[src/rtl/latency_fifo_if.sv]
// Handshake bundle for latency_fifo: upstream push port, downstream pop port,
// flush control and occupancy report.
interface latency_fifo_if #(
  parameter int WIDTH = 32,
  parameter int DEPTH = 4
);
  logic                         flush;
  logic                         req_in;
  logic                         accept_in;
  logic [WIDTH-1:0]             data_in;
  logic                         req_out;
  logic                         accept_out;
  logic [WIDTH-1:0]             data_out;
  logic [$clog2(DEPTH+1)-1:0]   level;

  modport master (
    output flush, req_in, data_in, accept_out,
    input  accept_in, req_out, data_out, level
  );

  modport slave (
    input  flush, req_in, data_in, accept_out,
    output accept_in, req_out, data_out, level
  );
endinterface

[src/rtl/latency_fifo.sv]
// Ring-buffer FIFO where every entry matures for LATENCY cycles before it is
// offered downstream. Each slot carries its own countdown, so entries queued
// behind the head keep aging and leave back-to-back once the head pops.
module latency_fifo #(
  parameter int WIDTH   = 32,
  parameter int DEPTH   = 4,
  parameter int LATENCY = 0
) (
  input  logic          clk,
  input  logic          reset,
  latency_fifo_if.slave io_bus
);
  localparam int AW = (DEPTH > 1) ? $clog2(DEPTH) : 1;
  localparam int LW = $clog2(DEPTH + 1);
  localparam int CW = 4;

  localparam logic [LW-1:0]    LEVEL_ZERO = {LW{1'b0}};
  localparam logic [LW-1:0]    LEVEL_ONE  = {{(LW-1){1'b0}}, 1'b1};
  localparam logic [LW-1:0]    LEVEL_FULL = LW'(DEPTH);
  localparam logic [AW-1:0]    PTR_ZERO   = {AW{1'b0}};
  localparam logic [AW-1:0]    PTR_ONE    = {{(AW-1){1'b0}}, 1'b1};
  localparam logic [CW-1:0]    CNT_ZERO   = {CW{1'b0}};
  localparam logic [CW-1:0]    CNT_ONE    = {{(CW-1){1'b0}}, 1'b1};
  localparam logic [CW-1:0]    CNT_LOAD   = CW'(LATENCY);
  localparam logic [WIDTH-1:0] DATA_ZERO  = {WIDTH{1'b0}};

  logic [WIDTH-1:0] r_mem [DEPTH];
  logic [CW-1:0]    r_cnt [DEPTH];
  logic [AW-1:0]    r_wptr;
  logic [AW-1:0]    r_rptr;
  logic [LW-1:0]    r_level;

  logic             w_accept_in;
  logic             w_req_out;
  logic             w_push;
  logic             w_pop;
  logic [LW-1:0]    w_level_nxt;

  // Handshake flags come straight from registers: no path from req_in/accept_out.
  assign w_accept_in = (r_level < LEVEL_FULL);
  assign w_req_out   = (r_level != LEVEL_ZERO) && (r_cnt[r_rptr] == CNT_ZERO);
  assign w_push      = io_bus.req_in & w_accept_in;
  assign w_pop       = w_req_out & io_bus.accept_out;

  assign io_bus.accept_in = w_accept_in;
  assign io_bus.req_out   = w_req_out;
  assign io_bus.data_out  = r_mem[r_rptr];
  assign io_bus.level     = r_level;

  // Occupancy update: +1 on push only, -1 on pop only, hold otherwise.
  always_comb begin
    w_level_nxt = r_level;
    case ({w_push, w_pop})
      2'b10:   w_level_nxt = r_level + LEVEL_ONE;
      2'b01:   w_level_nxt = r_level - LEVEL_ONE;
      default: w_level_nxt = r_level;
    endcase
  end

  // Pointer and level registers; flush overrides any same-cycle push/pop.
  always_ff @(posedge clk or posedge reset) begin
    if (reset) begin
      r_wptr  <= PTR_ZERO;
      r_rptr  <= PTR_ZERO;
      r_level <= LEVEL_ZERO;
    end else if (io_bus.flush) begin
      r_wptr  <= PTR_ZERO;
      r_rptr  <= PTR_ZERO;
      r_level <= LEVEL_ZERO;
    end else begin
      if (w_push) begin
        r_wptr <= r_wptr + PTR_ONE;
      end
      if (w_pop) begin
        r_rptr <= r_rptr + PTR_ONE;
      end
      r_level <= w_level_nxt;
    end
  end

  // Slot payloads and per-slot maturity countdowns (load on write, saturate at 0).
  always_ff @(posedge clk or posedge reset) begin
    if (reset) begin
      for (int i = 0; i < DEPTH; i++) begin
        r_mem[i] <= DATA_ZERO;
        r_cnt[i] <= CNT_ZERO;
      end
    end else begin
      for (int i = 0; i < DEPTH; i++) begin
        if (w_push && !io_bus.flush && (r_wptr == AW'(i))) begin
          r_mem[i] <= io_bus.data_in;
          r_cnt[i] <= CNT_LOAD;
        end else if (r_cnt[i] != CNT_ZERO) begin
          r_cnt[i] <= r_cnt[i] - CNT_ONE;
        end
      end
    end
  end

  latency_fifo_chk #(
    .LW    (LW),
    .DEPTH (DEPTH)
  ) u_chk (
    .clk   (clk),
    .reset (reset),
    .push  (w_push),
    .pop   (w_pop),
    .level (r_level)
  );
endmodule

// Simulation-only guards: a pop from an empty ring or a push into a full ring
// must never happen.
module latency_fifo_chk #(
  parameter int LW    = 3,
  parameter int DEPTH = 4
) (
  input logic          clk,
  input logic          reset,
  input logic          push,
  input logic          pop,
  input logic [LW-1:0] level
);
  a_no_underflow: assert property (@(posedge clk) disable iff (reset)
    !(pop && (level == {LW{1'b0}})));
  a_no_overflow: assert property (@(posedge clk) disable iff (reset)
    !(push && (level == LW'(DEPTH))));
endmodule

[src/flat_wrapper.sv]
// flat-port wrapper written by rule: the top's interface ports become plain ports
module latency_fifo_flat 
#(
  parameter int WIDTH   = 32,
  parameter int DEPTH   = 4,
  parameter int LATENCY = 0
)
  (clk, reset, io_bus_flush, io_bus_req_in, io_bus_data_in, io_bus_accept_out, io_bus_accept_in, io_bus_req_out, io_bus_data_out, io_bus_level);
  latency_fifo_if #(.WIDTH(WIDTH), .DEPTH(DEPTH)) io_bus_i ();
  input  logic clk;
  input  logic reset;
  input wire logic [$bits(io_bus_i.flush)-1:0] io_bus_flush;
  input wire logic [$bits(io_bus_i.req_in)-1:0] io_bus_req_in;
  input wire logic [$bits(io_bus_i.data_in)-1:0] io_bus_data_in;
  input wire logic [$bits(io_bus_i.accept_out)-1:0] io_bus_accept_out;
  output wire logic [$bits(io_bus_i.accept_in)-1:0] io_bus_accept_in;
  output wire logic [$bits(io_bus_i.req_out)-1:0] io_bus_req_out;
  output wire logic [$bits(io_bus_i.data_out)-1:0] io_bus_data_out;
  output wire logic [$bits(io_bus_i.level)-1:0] io_bus_level;
  assign io_bus_i.flush = io_bus_flush;
  assign io_bus_i.req_in = io_bus_req_in;
  assign io_bus_i.data_in = io_bus_data_in;
  assign io_bus_i.accept_out = io_bus_accept_out;
  assign io_bus_accept_in = io_bus_i.accept_in;
  assign io_bus_req_out = io_bus_i.req_out;
  assign io_bus_data_out = io_bus_i.data_out;
  assign io_bus_level = io_bus_i.level;
  latency_fifo #(.WIDTH(WIDTH), .DEPTH(DEPTH), .LATENCY(LATENCY)) u_core (.clk(clk), .reset(reset), .io_bus(io_bus_i));
endmodule
[config.mk]
export PLATFORM = ihp-sg13g2
export DESIGN_NAME = latency_fifo_flat
export DESIGN_NICKNAME = d
export VERILOG_FILES = /design/src/rtl/latency_fifo_if.sv /design/src/rtl/latency_fifo.sv /design/src/flat_wrapper.sv
export SDC_FILE = /design/constraint.sdc
export NUM_CORES = 1
export LEC_CHECK = 0
export BUFFER_PORTS_ARGS = -buffer_cell sg13g2_buf_1
export CORE_ASPECT_RATIO = 0.8
export CORE_MARGIN = 24
export CORE_UTILIZATION = 53
export CTS_CLUSTER_DIAMETER = 60
export DETAILED_ROUTE_END_ITERATION = 6
export GPL_ROUTABILITY_DRIVEN = 0
export PLACE_DENSITY = 0.78
export SETUP_SLACK_MARGIN = 0.5
export SLEW_MARGIN = 20
export SYNTH_ARGS = -nofsm -noshare
export SYNTH_HDL_FRONTEND = slang
export SYNTH_SLANG_ARGS = --single-unit
[constraint.sdc]
create_clock -name clk -period 3.37 [get_ports clk]
set_clock_uncertainty 0.2 [all_clocks]
set_input_delay 0.5055 -clock clk [delete_from_list [all_inputs] [get_ports clk]]
set_output_delay 0.5055 -clock clk [all_outputs]
set_load 0.1 [all_outputs]
[ihp-sg13g2_excerpts/config.mk]
# Excerpt of ihp-sg13g2/config.mk
# A value set with ?= is a default, which the design's own settings replace.
export DONT_USE_CELLS += \
sg13g2_lgcp_1 \
sg13g2_sighold \
sg13g2_slgcp_1 \
sg13g2_dfrbp_2
export IO_PLACER_V ?= Metal2
export IO_PLACER_H ?= Metal3
export MIN_ROUTING_LAYER    ?= Metal2
export MAX_ROUTING_LAYER    ?= Metal5
[ihp-sg13g2_excerpts/tech.lef]
# Excerpt of ihp-sg13g2/lef/sg13g2_tech.lef
LAYER Metal1
  TYPE ROUTING ;
  DIRECTION HORIZONTAL ;
  PITCH 0.42 ;
  WIDTH 0.16 ;
END Metal1
LAYER Metal2
  TYPE ROUTING ;
  DIRECTION VERTICAL ;
  PITCH 0.48 ;
  WIDTH 0.20 ;
END Metal2
LAYER Metal3
  TYPE ROUTING ;
  DIRECTION HORIZONTAL ;
  PITCH 0.42 ;
  WIDTH 0.20 ;
END Metal3
LAYER Metal4
  TYPE ROUTING ;
  DIRECTION VERTICAL ;
  PITCH 0.48 ;
  WIDTH 0.20 ;
END Metal4
LAYER Metal5
  TYPE ROUTING ;
  DIRECTION HORIZONTAL ;
  PITCH 0.42 ;
  WIDTH 0.20 ;
END Metal5
# Excerpt of ihp-sg13g2/lef/sg13g2_stdcell.lef
SITE CoreSite
  CLASS CORE ;
  SIZE 0.48 BY 3.78 ;
END CoreSite
[ihp-sg13g2_excerpts/setRC.tcl]
# Excerpt of ihp-sg13g2/setRC.tcl
# Resistance in kohm and capacitance in pF, per um of wire. Final timing uses extracted values instead.
set_layer_rc -layer Metal2 -resistance 2.53519E-03 -capacitance 1.69121E-04
set_layer_rc -layer Metal3 -resistance 1.54329E-03 -capacitance 1.82832E-04
set_layer_rc -layer Metal4 -resistance 6.31424E-04 -capacitance 1.66454E-04
set_layer_rc -layer Metal5 -resistance 6.84051E-04 -capacitance 8.57431E-05
set_wire_rc -signal -resistance 2.07259E-03 -capacitance 1.73072E-04
set_wire_rc -clock -resistance 2.48603E-03 -capacitance 1.44812E-04
[ihp-sg13g2_excerpts/cells.lib]
/* Parts of the Liberty data used for synthesis and timing (excerpt, values as in the source).
   Cells: for some kinds of gate, the type with the most total area after synthesis (run 1). It also
   covers part of the worst setup path after synthesis (run 1). Delay tables are given for some arcs
   of that path, cut to the rows and columns near its slews and loads. Further tables are examples,
   with their first few index points only. Other cells, attributes and tables are omitted. */
/* ihp-sg13g2/lib/sg13g2_stdcell_typ_1p20V_25C.lib */
library (sg13g2_stdcell_typ_1p20V_25C) {
  delay_model : table_lookup;
  capacitive_load_unit (1,pf);
  leakage_power_unit : "1pW";
  time_unit : "1ns";
  voltage_unit : "1V";
  input_threshold_pct_fall : 50;
  input_threshold_pct_rise : 50;
  nom_temperature : 25;
  nom_voltage : 1.2;
  output_threshold_pct_fall : 50;
  output_threshold_pct_rise : 50;
  slew_lower_threshold_pct_fall : 20;
  slew_lower_threshold_pct_rise : 20;
  slew_upper_threshold_pct_fall : 80;
  slew_upper_threshold_pct_rise : 80;
  operating_conditions (sg13g2_stdcell_typ_1p20V_25C) {
    process : 1;
    temperature : 25;
    voltage : 1.2;
  }
  lu_table_template (TIMING_DELAY_7x7ds1) {
    variable_1 : input_net_transition;
    variable_2 : total_output_net_capacitance;
  }
  power_lut_template (passive_POWER_7x1ds1) {
    variable_1 : input_transition_time;
  }
  cell (sg13g2_buf_16) {
    area : 45.36;
    cell_leakage_power : 1385.39;
    pin (X) {
      direction : "output";
      function : "A";
    }
    pin (A) {
      direction : "input";
      capacitance : 0.0170499;
    }
  }
  cell (sg13g2_buf_2) {
    area : 9.072;
    pin (X) {
      direction : "output";
      function : "A";
      timing () {
        related_pin : "A";
        timing_sense : positive_unate;
        timing_type : combinational;
        cell_rise (TIMING_DELAY_7x7ds1) {
          index_1 ("0.174, 0.3294, 0.6408, 1.263");
          index_2 ("0.001, 0.0468");
          values ( \
            "0.117733, 0.190429", \
            "0.152792, 0.229717", \
            "0.200937, 0.287749", \
            "0.26609, 0.368462" \
          );
        }
      }
    }
    pin (A) {
      direction : "input";
      capacitance : 0.00261926;
    }
  }
  cell (sg13g2_dfrbpq_1) {
    area : 48.9888;
    cell_leakage_power : 510.516;
    pin (Q) {
      direction : "output";
      function : "IQ";
      timing () {
        related_pin : "CLK";
        timing_sense : non_unate;
        timing_type : rising_edge;
        cell_rise (TIMING_DELAY_7x7ds1) {
          index_1 ("0.0186, 0.0966");
          index_2 ("0.0648, 0.108");
          values ( \
            "0.336742, 0.456284", \
            "0.374646, 0.494267" \
          );
        }
      }
    }
    pin (CLK) {
      direction : "input";
      capacitance : 0.00276968;
      internal_power () {
        rise_power (passive_POWER_7x1ds1) {
          index_1 ("0.0186, 0.0966");
          values ( \
            "0.0110468, 0.0106605" \
          );
        }
      }
    }
    pin (D) {
      direction : "input";
      capacitance : 0.00141962;
    }
    pin (RESET_B) {
      direction : "input";
      capacitance : 0.00508666;
    }
    ff (IQ,IQN) {
      clear : "RESET_B'";
      clocked_on : "CLK";
      next_state : "D";
    }
  }
  cell (sg13g2_mux2_1) {
    area : 18.144;
    cell_leakage_power : 246.339;
    pin (X) {
      direction : "output";
      function : "(!S*A0)+(S*A1)";
    }
    pin (A0) {
      direction : "input";
      capacitance : 0.00278055;
    }
    pin (A1) {
      direction : "input";
      capacitance : 0.00288461;
    }
    pin (S) {
      direction : "input";
      capacitance : 0.00505031;
    }
  }
  cell (sg13g2_nor2_1) {
    area : 7.2576;
    pin (Y) {
      direction : "output";
      function : "!(A+B)";
      timing () {
        related_pin : "B";
        timing_sense : negative_unate;
        timing_type : combinational;
        cell_rise (TIMING_DELAY_7x7ds1) {
          index_1 ("0.0966, 0.174, 0.3294");
          index_2 ("0.0648, 0.108");
          values ( \
            "0.442158, 0.690831", \
            "0.476635, 0.725244", \
            "0.54924, 0.798443" \
          );
        }
      }
    }
    pin (A) {
      direction : "input";
      capacitance : 0.00304068;
    }
    pin (B) {
      direction : "input";
      capacitance : 0.00291906;
    }
  }
  cell (sg13g2_nor3_1) {
    area : 9.072;
    pin (Y) {
      direction : "output";
      function : "!(A+B+C)";
      timing () {
        related_pin : "B";
        timing_sense : negative_unate;
        timing_type : combinational;
        cell_fall (TIMING_DELAY_7x7ds1) {
          index_1 ("0.0186, 0.0966, 0.174");
          index_2 ("0.001, 0.0234");
          values ( \
            "0.0273602, 0.0768107", \
            "0.0555303, 0.123415", \
            "0.071386, 0.158705" \
          );
        }
      }
    }
    pin (A) {
      direction : "input";
      capacitance : 0.00301098;
    }
    pin (B) {
      direction : "input";
      capacitance : 0.00302226;
    }
    pin (C) {
      direction : "input";
      capacitance : 0.00289876;
    }
  }
}
The excerpt's cells in the synthesized netlist (run 1)
{"cell_type": "dfrbpq_1", "n": 151, "total_area_um2": 7397.3}
{"cell_type": "mux2_1", "n": 129, "total_area_um2": 2340.6}
{"cell_type": "buf_16", "n": 9, "total_area_um2": 408.2}
{"cell_type": "nor3_1", "n": 18, "total_area_um2": 163.3}
{"cell_type": "nor2_1", "n": 9, "total_area_um2": 65.3}
{"cell_type": "buf_2", "n": 5, "total_area_um2": 45.4}
{"cell_type": "types not in the excerpt (23)", "n": 139, "total_area_um2": 2621.8}
{"cell_type": "all cells", "n": 460, "total_area_um2": 13041.9}

Worst setup path after synthesis (run 1), arc by arc
No wires, ideal clock.
{"block": "synth_path_start", "path_kind": "reg-to-output", "launch_clk_at_ns": 0.0000}
{"cell_type": "dfrbpq_1", "arc": "CLK->Q", "edge_in_out": "rise->rise", "input_slew_ns": 0.0000, "load_pF": 0.1027, "cell_delay_ns": 0.4325}
{"cell_type": "buf_2", "arc": "A->X", "edge_in_out": "rise->rise", "input_slew_ns": 0.4209, "load_pF": 0.0234, "cell_delay_ns": 0.2060}
{"cell_type": "nor3_1", "arc": "B->Y", "edge_in_out": "rise->fall", "input_slew_ns": 0.0708, "load_pF": 0.0079, "cell_delay_ns": 0.0651}
{"cell_type": "nor2_1", "arc": "B->Y", "edge_in_out": "fall->rise", "input_slew_ns": 0.1182, "load_pF": 0.1000, "cell_delay_ns": 0.6544}
{"block": "synth_capture", "t_arrival_ns": 1.3580, "required_time_ns": 2.6645, "slack_ns": 1.3065}

==> metrics.md, run 1 <==
| Metric | Value |
|---|---|
| Via Count | `4251` |
| Top_reg_cell synth | `dfrbpq_1` |
| Leakage Power | `694.2 nW` |
| CP Buf/Inv Count | `3` |
| Seq/Total Area, Yosys | `0.5672` |
| Yosys Warn Count | `1` |
| Root buf cell | `buf_8` |
| Netlist area before placement | `13040 sq um` |
| Via density | `7.003` |
| Inst Count DP | `549` |
| Tot GR Track Use | `0.07033` |
| TritonCTS buffer count | `49` |
| Cell mode on critical path | `buf_1` |
| Row cnt | `36` |
| Fin. Hold Viols | `0` |
| CP cell instances | `buf_4, buf_1, mux4_1, buf_1` |
| Tap cells | `0` |
| Initial DRT Pass Iterations | `4` |
| Max FO, Critical Path | `8` |
| CP max stage cell | `buf_1` |
| Area leader, netlist | `dfrbpq_1` |
| CP top delay family | `buffers and inverters` |
| Synth Area per Inst | `28.35 sq um` |
| Io pins | `74` |
| Tightest Pin Transition | `0.5816 ns` |
| Die span in y | `188.3 um` |
| Max IR drop VDD | `4433 uV` |
| Arrival @ worst endpoint | `1.85 ns` |
| Max stage delay on crit path | `0.34 ns` |
| Routed WL | `22250 um` |
| Number of routed nets with antenna violations | `0` |
| Setup violations, final | `0` |
| Slew Viols, Final | `0` |
| Cells after synthesis | `460` |
| Die W | `223.4 um` |
| Total die area | `42060 sq um` |
| Multi-input logic area | `4665 sq um` |
| Core area | `23840 sq um` |
| Final Cycle Share | `0.7598` |
| CP Capture Type | `output pin` |
| Place WS | `1.070 ns` |
| Vias in the first global route | `4734` |
| Largest net degree at the start of global routing | `17` |
| RSZ-0062 raised after global routing | `no` |
| Clock Sinks | `151` |
| First-pass GRT wire length | `34340 um` |
| # hold bufs at CTS | `0` |
| Failing checks | `fanout limit` |
| HP Class | `flop to flop` |
| ANT cells | `0` |
| Dpl hpwl | `15900 um` |
| I/O Buffers | `73` |
| Total gr overflow | `0` |
| Routed WL per cell | `36.66 um` |
| Clock Latency Late Sink | `0.37 ns` |
| Post-CTS setup buffers | `0` |
| Startpoint Class | `flop` |
| Area grow syn2layout | `12.22%` |
| Filler cells | `1089` |
| Antenna violations before repair | `0` |
| Max-fanout violation count | `1` |
| CTS tree | `done` |
| Flip-flop and latch area | `7397 sq um` |
| Clock period minus worst slack | `2.560 ns` |
| FMAX | `0.3906 GHz` |
| Syn_nets | `497` |
| Fin Setup TNS | `0 ns` |
| CTS H-Tree Depth | `5` |
| Clock slew at reported path FFs | `0.03 ns` |
| Synth top area share | `0.5672` |
| CP Data Required Time | `2.66 ns` |
| Yosys reg bits | `151` |
| Maximum clock path buffer count | `3` |
| Post-Layout Cell Count | `607` |
| DRT iter0 DRCs | `209` |
| Relative slew slack | `0.7681` |
| Fraction of final layout cells sized beyond drive strength 1 | `0.1071` |
| Initial Util | `0.5470` |
| Outcome | `complete, but fails checks` |
| CTS-repair resized insts | `0` |
| Final Util | `0.6139` |
| Netlist cell types | `29` |
| Crit Path Category | `flop to output pin` |
| Worst setup margin | `0.8096 ns` |
| Nets | `637` |
| DRC | `0` |
| Pwr Density | `465.4 nW/um^2` |
| Maxcap violations | `0` |
| Synth top area cells | `dfrbpq_1 (57%), mux2_1 (18%), mux4_1 (9.9%)` |
==> power by group <==
group	internal, W	total (W)	switching [W]
sequential	0.00310	0.00329	0.000191
clock	0.00141	0.00203	0.000614
combinational	0.000542	0.00149	0.000947
==> cells by family (layout without fill, tap and decap cells) <==
group	count (synthesis)	count (layout)	share of synthesized area
multiplexers	163	163	0.2788
XOR/XNOR	2	2	0.002226
buffers and inverters	51	198	0.07513
AND/OR/NAND/NOR	65	65	0.05620
AO/OA/AOI/OAI	28	28	0.02045
flip-flops	151	151	0.5672
==> per-layer routing <==
metal	vias up	routed length (um)	GRT usage
Metal1	2150	-	-
Metal2	2045	11580	0.1657
Metal3	56	10470	0.1197
Metal4	0	200	0.0006173
Metal5	-	0	0
==> through the flow <==
step / total power, W / instance area (sq um) / hold slack (ns)
floorplan: 0.004548 / 13040 / 0.09848
global placement: 0.004769 / 13080 / 0.1081
detailed placement: 0.004799 / 13080 / 0.1092
CTS: 0.006840 / 14640 / 0.1172
global route: 0.007022 / 14640 / 0.1245
finish: 0.006811 / 14640 / 0.1136
==> final timing paths <==
path	slack, ns	end	startpoint	cells past startpoint
min in group asynchronous	0.21	u_core.r_cnt[3]	reset	2
max reg2reg	1.40	u_core.r_mem[40]	u_core.io_bus.level[2]	5
max	0.81	io_bus_data_out[13]	u_core.r_rptr[0]	4
min reg2reg	0.11	u_core.r_mem[116]	u_core.r_mem[116]	1
min	0.11	u_core.r_mem[116]	u_core.r_mem[116]	1
max in group asynchronous	1.91	u_core.r_cnt[9]	reset	6
==> flip-flops by register name, summed over array words and instances (netlist names) <==
signal / count
u_core.io_bus.level: 3
u_core.r_cnt: 16
u_core.r_mem: 128
u_core.r_rptr: 2
u_core.r_wptr: 2
==> cells in the mapped netlist, types with 4 or more instances <==
library cell / instances
mux2_1: 129
a21oi_1: 11
nand2_1: 4
nand4_1: 4
nand3_1: 4
o21ai_1: 14
nor2_1: 9
nor4_2: 8
buf_16: 9
nor3_1: 18
buf_2: 5
buf_1: 4
buf_8: 12
inv_1: 10
mux4_1: 34
dfrbpq_1: 151
nand3b_1: 5
buf_4: 11
or4_1: 4
==> placed cells by master, fill, tap and decap left out, types with 2 or more instances in the layout <==
cell      netlist  final
xnor2_1         2      2
buf_8          12     33
mux4_1         34     34
buf_2           5      3
a21o_1          2      2
inv_1          10     18
and3_1          2      2
nor2b_1         2      2
nor3_1         18     18
nand2_1         4      4
nand3b_1        5      5
mux2_1        129    129
o21ai_1        14     14
buf_4          11      2
buf_1           4    125
nand4_1         4      4
dfrbpq_1      151    151
or4_1           4      4
nor4_2          8      8
nand3_1         4      4
buf_16          9     16
nor2_1          9      9
a21oi_1        11     11
==> final cells by class <==
class                   instances  area share
flip-flops and latches        151      0.5055
multi-input cells             258      0.3187
clock buffers                  49      0.1028
repair buffers                130     0.06583
inverters                      10    0.003843
clock inverters                 9    0.003347
No activity file was read; power rests on OpenSTA's default activity.
==> inputs of run 2 (changes only) <==
Settings changed: CORE_UTILIZATION 53 to 55, PLACE_DENSITY 0.78 to 0.77.
Clock period 3.37 ns to 2.6 ns, I/O delays scaled along.
==> run 2 against run 1 <==
Net effect: the run still ends with fanout limit unresolved; core utilization is 3.9 points higher; power is 31% higher; via count is 1.2% lower; non-clock buffer count is 8 higher; largest cell class unchanged; largest power group unchanged.
==> metrics.md, run 2 (synthesis results as in run 1) <==
| Metric | Value |
|---|---|
| Outcome | `complete, but fails checks` |
| Failing checks | `fanout limit` |
| Leakage Power | `625.7 nW` |
| Dpl hpwl | `16380 um` |
| DRT iter0 DRCs | `259` |
| Tightest Pin Transition | `0.4308 ns` |
| Setup violations, final | `0` |
| Place WS | `0.6415 ns` |
| WP depth | `4` |
| Cell mode on critical path | `buf_4` |
| Clock slew at reported path FFs | `0.03 ns` |
| CP Data Required Time | `2.01 ns` |
| Max FO, Critical Path | `7` |
| Fraction of final layout cells sized beyond drive strength 1 | `0.1740` |
| Max-fanout violation count | `1` |
| # hold bufs at CTS | `0` |
| Routed WL | `22530 um` |
| Vias in the first global route | `4764` |
| First-pass GRT wire length | `34720 um` |
| Reg2reg path depth | `5` |
| Filler cells | `968` |
| Die span in y | `185.7 um` |
| CP cell instances | `buf_4, buf_4, mux4_1, buf_2` |
| Most flop-heavy register | `u_core.r_mem` |
| Nets | `645` |
| Clock Latency Late Sink | `0.36 ns` |
| Tap cells | `0` |
| Total gr overflow | `0` |
| Pwr Density | `599.9 nW/um^2` |
| CP Buf/Inv Count | `3` |
| I/O Buffers | `73` |
| Worst setup margin | `0.5653 ns` |
| Io pins | `74` |
| CP max stage cell | `mux4_1` |
| Fin Setup TNS | `0 ns` |
| Multi-input logic area | `4665 sq um` |
| Number of routed nets with antenna violations | `0` |
| Flip-flop and latch area | `7397 sq um` |
| Arrival @ worst endpoint | `1.44 ns` |
| Post-CTS setup buffers | `0` |
| Row cnt | `35` |
| Final Cycle Share | `0.7826` |
| Clk pwr share | `0.297` |
| ANT cells | `0` |
| Routed WL per cell | `36.64 um` |
| Reg power frac | `0.479` |
| Most frequent cells in the layout | `dfrbpq_1 (151), mux2_1 (129), buf_1 (91)` |
| Slew Viols, Final | `0` |
| Largest net degree at the start of global routing | `17` |
| Core area | `22730 sq um` |
| CTS H-Tree Depth | `5` |
| HP Class | `input pin to asynchronous set/reset pin` |
| Max stage delay on crit path | `0.27 ns` |
| Area grow syn2layout | `13.74%` |
| Via density | `6.831` |
| Maximum clock path buffer count | `3` |
| Clock Sinks | `151` |
| TritonCTS buffer count | `49` |
| Antenna violations before repair | `0` |
| Crit Path Category | `flop to output pin` |
| Internal power | `0.006619 W` |
| Fin. Hold Viols | `0` |
| Die W | `220.2 um` |
| Commonest non-fill, non-tap cell in the layout | `dfrbpq_1` |
| Initial Util | `0.5737` |
| Switching Power | `0.002280 W` |
| Initial DRT Pass Iterations | `4` |
| CTS tree | `done` |
| Startpoint Class | `flop` |
| Maxcap violations | `0` |
| Clock period minus worst slack | `2.035 ns` |
| Max IR drop VDD | `8837 uV` |
| Relative slew slack | `0.8282` |
| CP Capture Type | `output pin` |
| Max reg flops | `128` |
| Via Count | `4201` |
| Root buf cell | `buf_8` |
| RSZ-0062 raised after global routing | `yes` |
| Combinational Power Share | `0.225` |
| Switching share of power | `0.2561` |
| Total die area | `40890 sq um` |
| FMAX | `0.4915 GHz` |
| Tot GR Track Use | `0.07443` |
| DRC | `0` |
| CP top delay family | `buffers and inverters` |
==> run 2: cell types whose count changed in the layout (fill, tap and decap cells not counted) <==
cell / delta
buf_1: -34
inv_4: +1
buf_8: +2
buf_4: +6
buf_2: +34
inv_2: -1
==> run 2: area by class of cell <==
class / count / share of cell area
Clock buffer: 49 / 0.1014
Clock inverter: 9 / 0.003302
Timing Repair Buffer: 138 / 0.07816
Sequential cell: 151 / 0.4987
Inverter: 10 / 0.004036
Multi-Input combinational cell: 258 / 0.3145
==> run 2: per-stage QoR <==
stage | total power (W) | hold WS (ns) | utilization | cell area (sq um) | std cells
6_report | 0.008900 | 0.06588 | 0.6525 | 14830 | 615
5_1_grt | 0.009172 | 0.03654 | 0.6525 | 14830 | 615
4_1_cts | 0.008919 | 0.03652 | 0.6514 | 14810 | 615
3_5_place_dp | 0.006237 | 0.1093 | 0.5805 | 13200 | 557
3_3_place_gp | 0.006197 | 0.1076 | 0.5805 | 13200 | 557
2_1_floorplan | 0.005888 | 0.09848 | - | 13050 | 460
==> run 2: metal layers <==
| metal | part of all wire | vias to the layer above | wire length [um] | track usage |
|---|---|---|---|---|
| Metal3 | 0.48 | 26 | 10790 | 0.1281 |
| Metal1 | - | 2173 | - | - |
| Metal4 | 0.0055 | 0 | 123 | 0 |
| Metal2 | 0.52 | 2002 | 11630 | 0.1744 |
| Metal5 | 0 | - | 0 | 0 |
==> run 2: power by group through the flow <==
stage / clock network [W] / logic [W] / registers [W]
floorplan: 0 / 0.00167 / 0.00422
global placement: 0 / 0.00194 / 0.00426
detailed placement: 0 / 0.00196 / 0.00428
CTS: 0.00265 / 0.00201 / 0.00426
global route: 0.00276 / 0.00210 / 0.00431
finish: 0.00264 / 0.00200 / 0.00426
==> run 2: worst register-to-register path, stage delays in order (launching register included) <==
cell	delay (ns)
dfrbpq_1	0.23
nand2b_1	0.26
nor4_2	0.40
buf_8	0.20
buf_1	0.15
mux2_1	0.20
==> run 2: repair_timing <==
item | in CTS | in global routing
endpoints found under the setup margin | 29 | 13
cloned | 0 | 0
resized for setup | 26 | 6
==> run 2: final timing paths <==
kind	slack [ns]	to	startpoint
setup / recovery	0.57	io_bus_data_out[10]	u_core.r_rptr[0]
hold / removal	0.07	u_core.r_mem[99]	reset
setup reg to reg	0.83	u_core.r_mem[125]	u_core.io_bus.level[2]
hold reg to reg	0.11	u_core.r_mem[117]	u_core.r_mem[117]
max in group asynchronous	1.39	u_core.r_mem[105]	reset
min in group clk	0.07	u_core.r_mem[105]	io_bus_data_in[9]
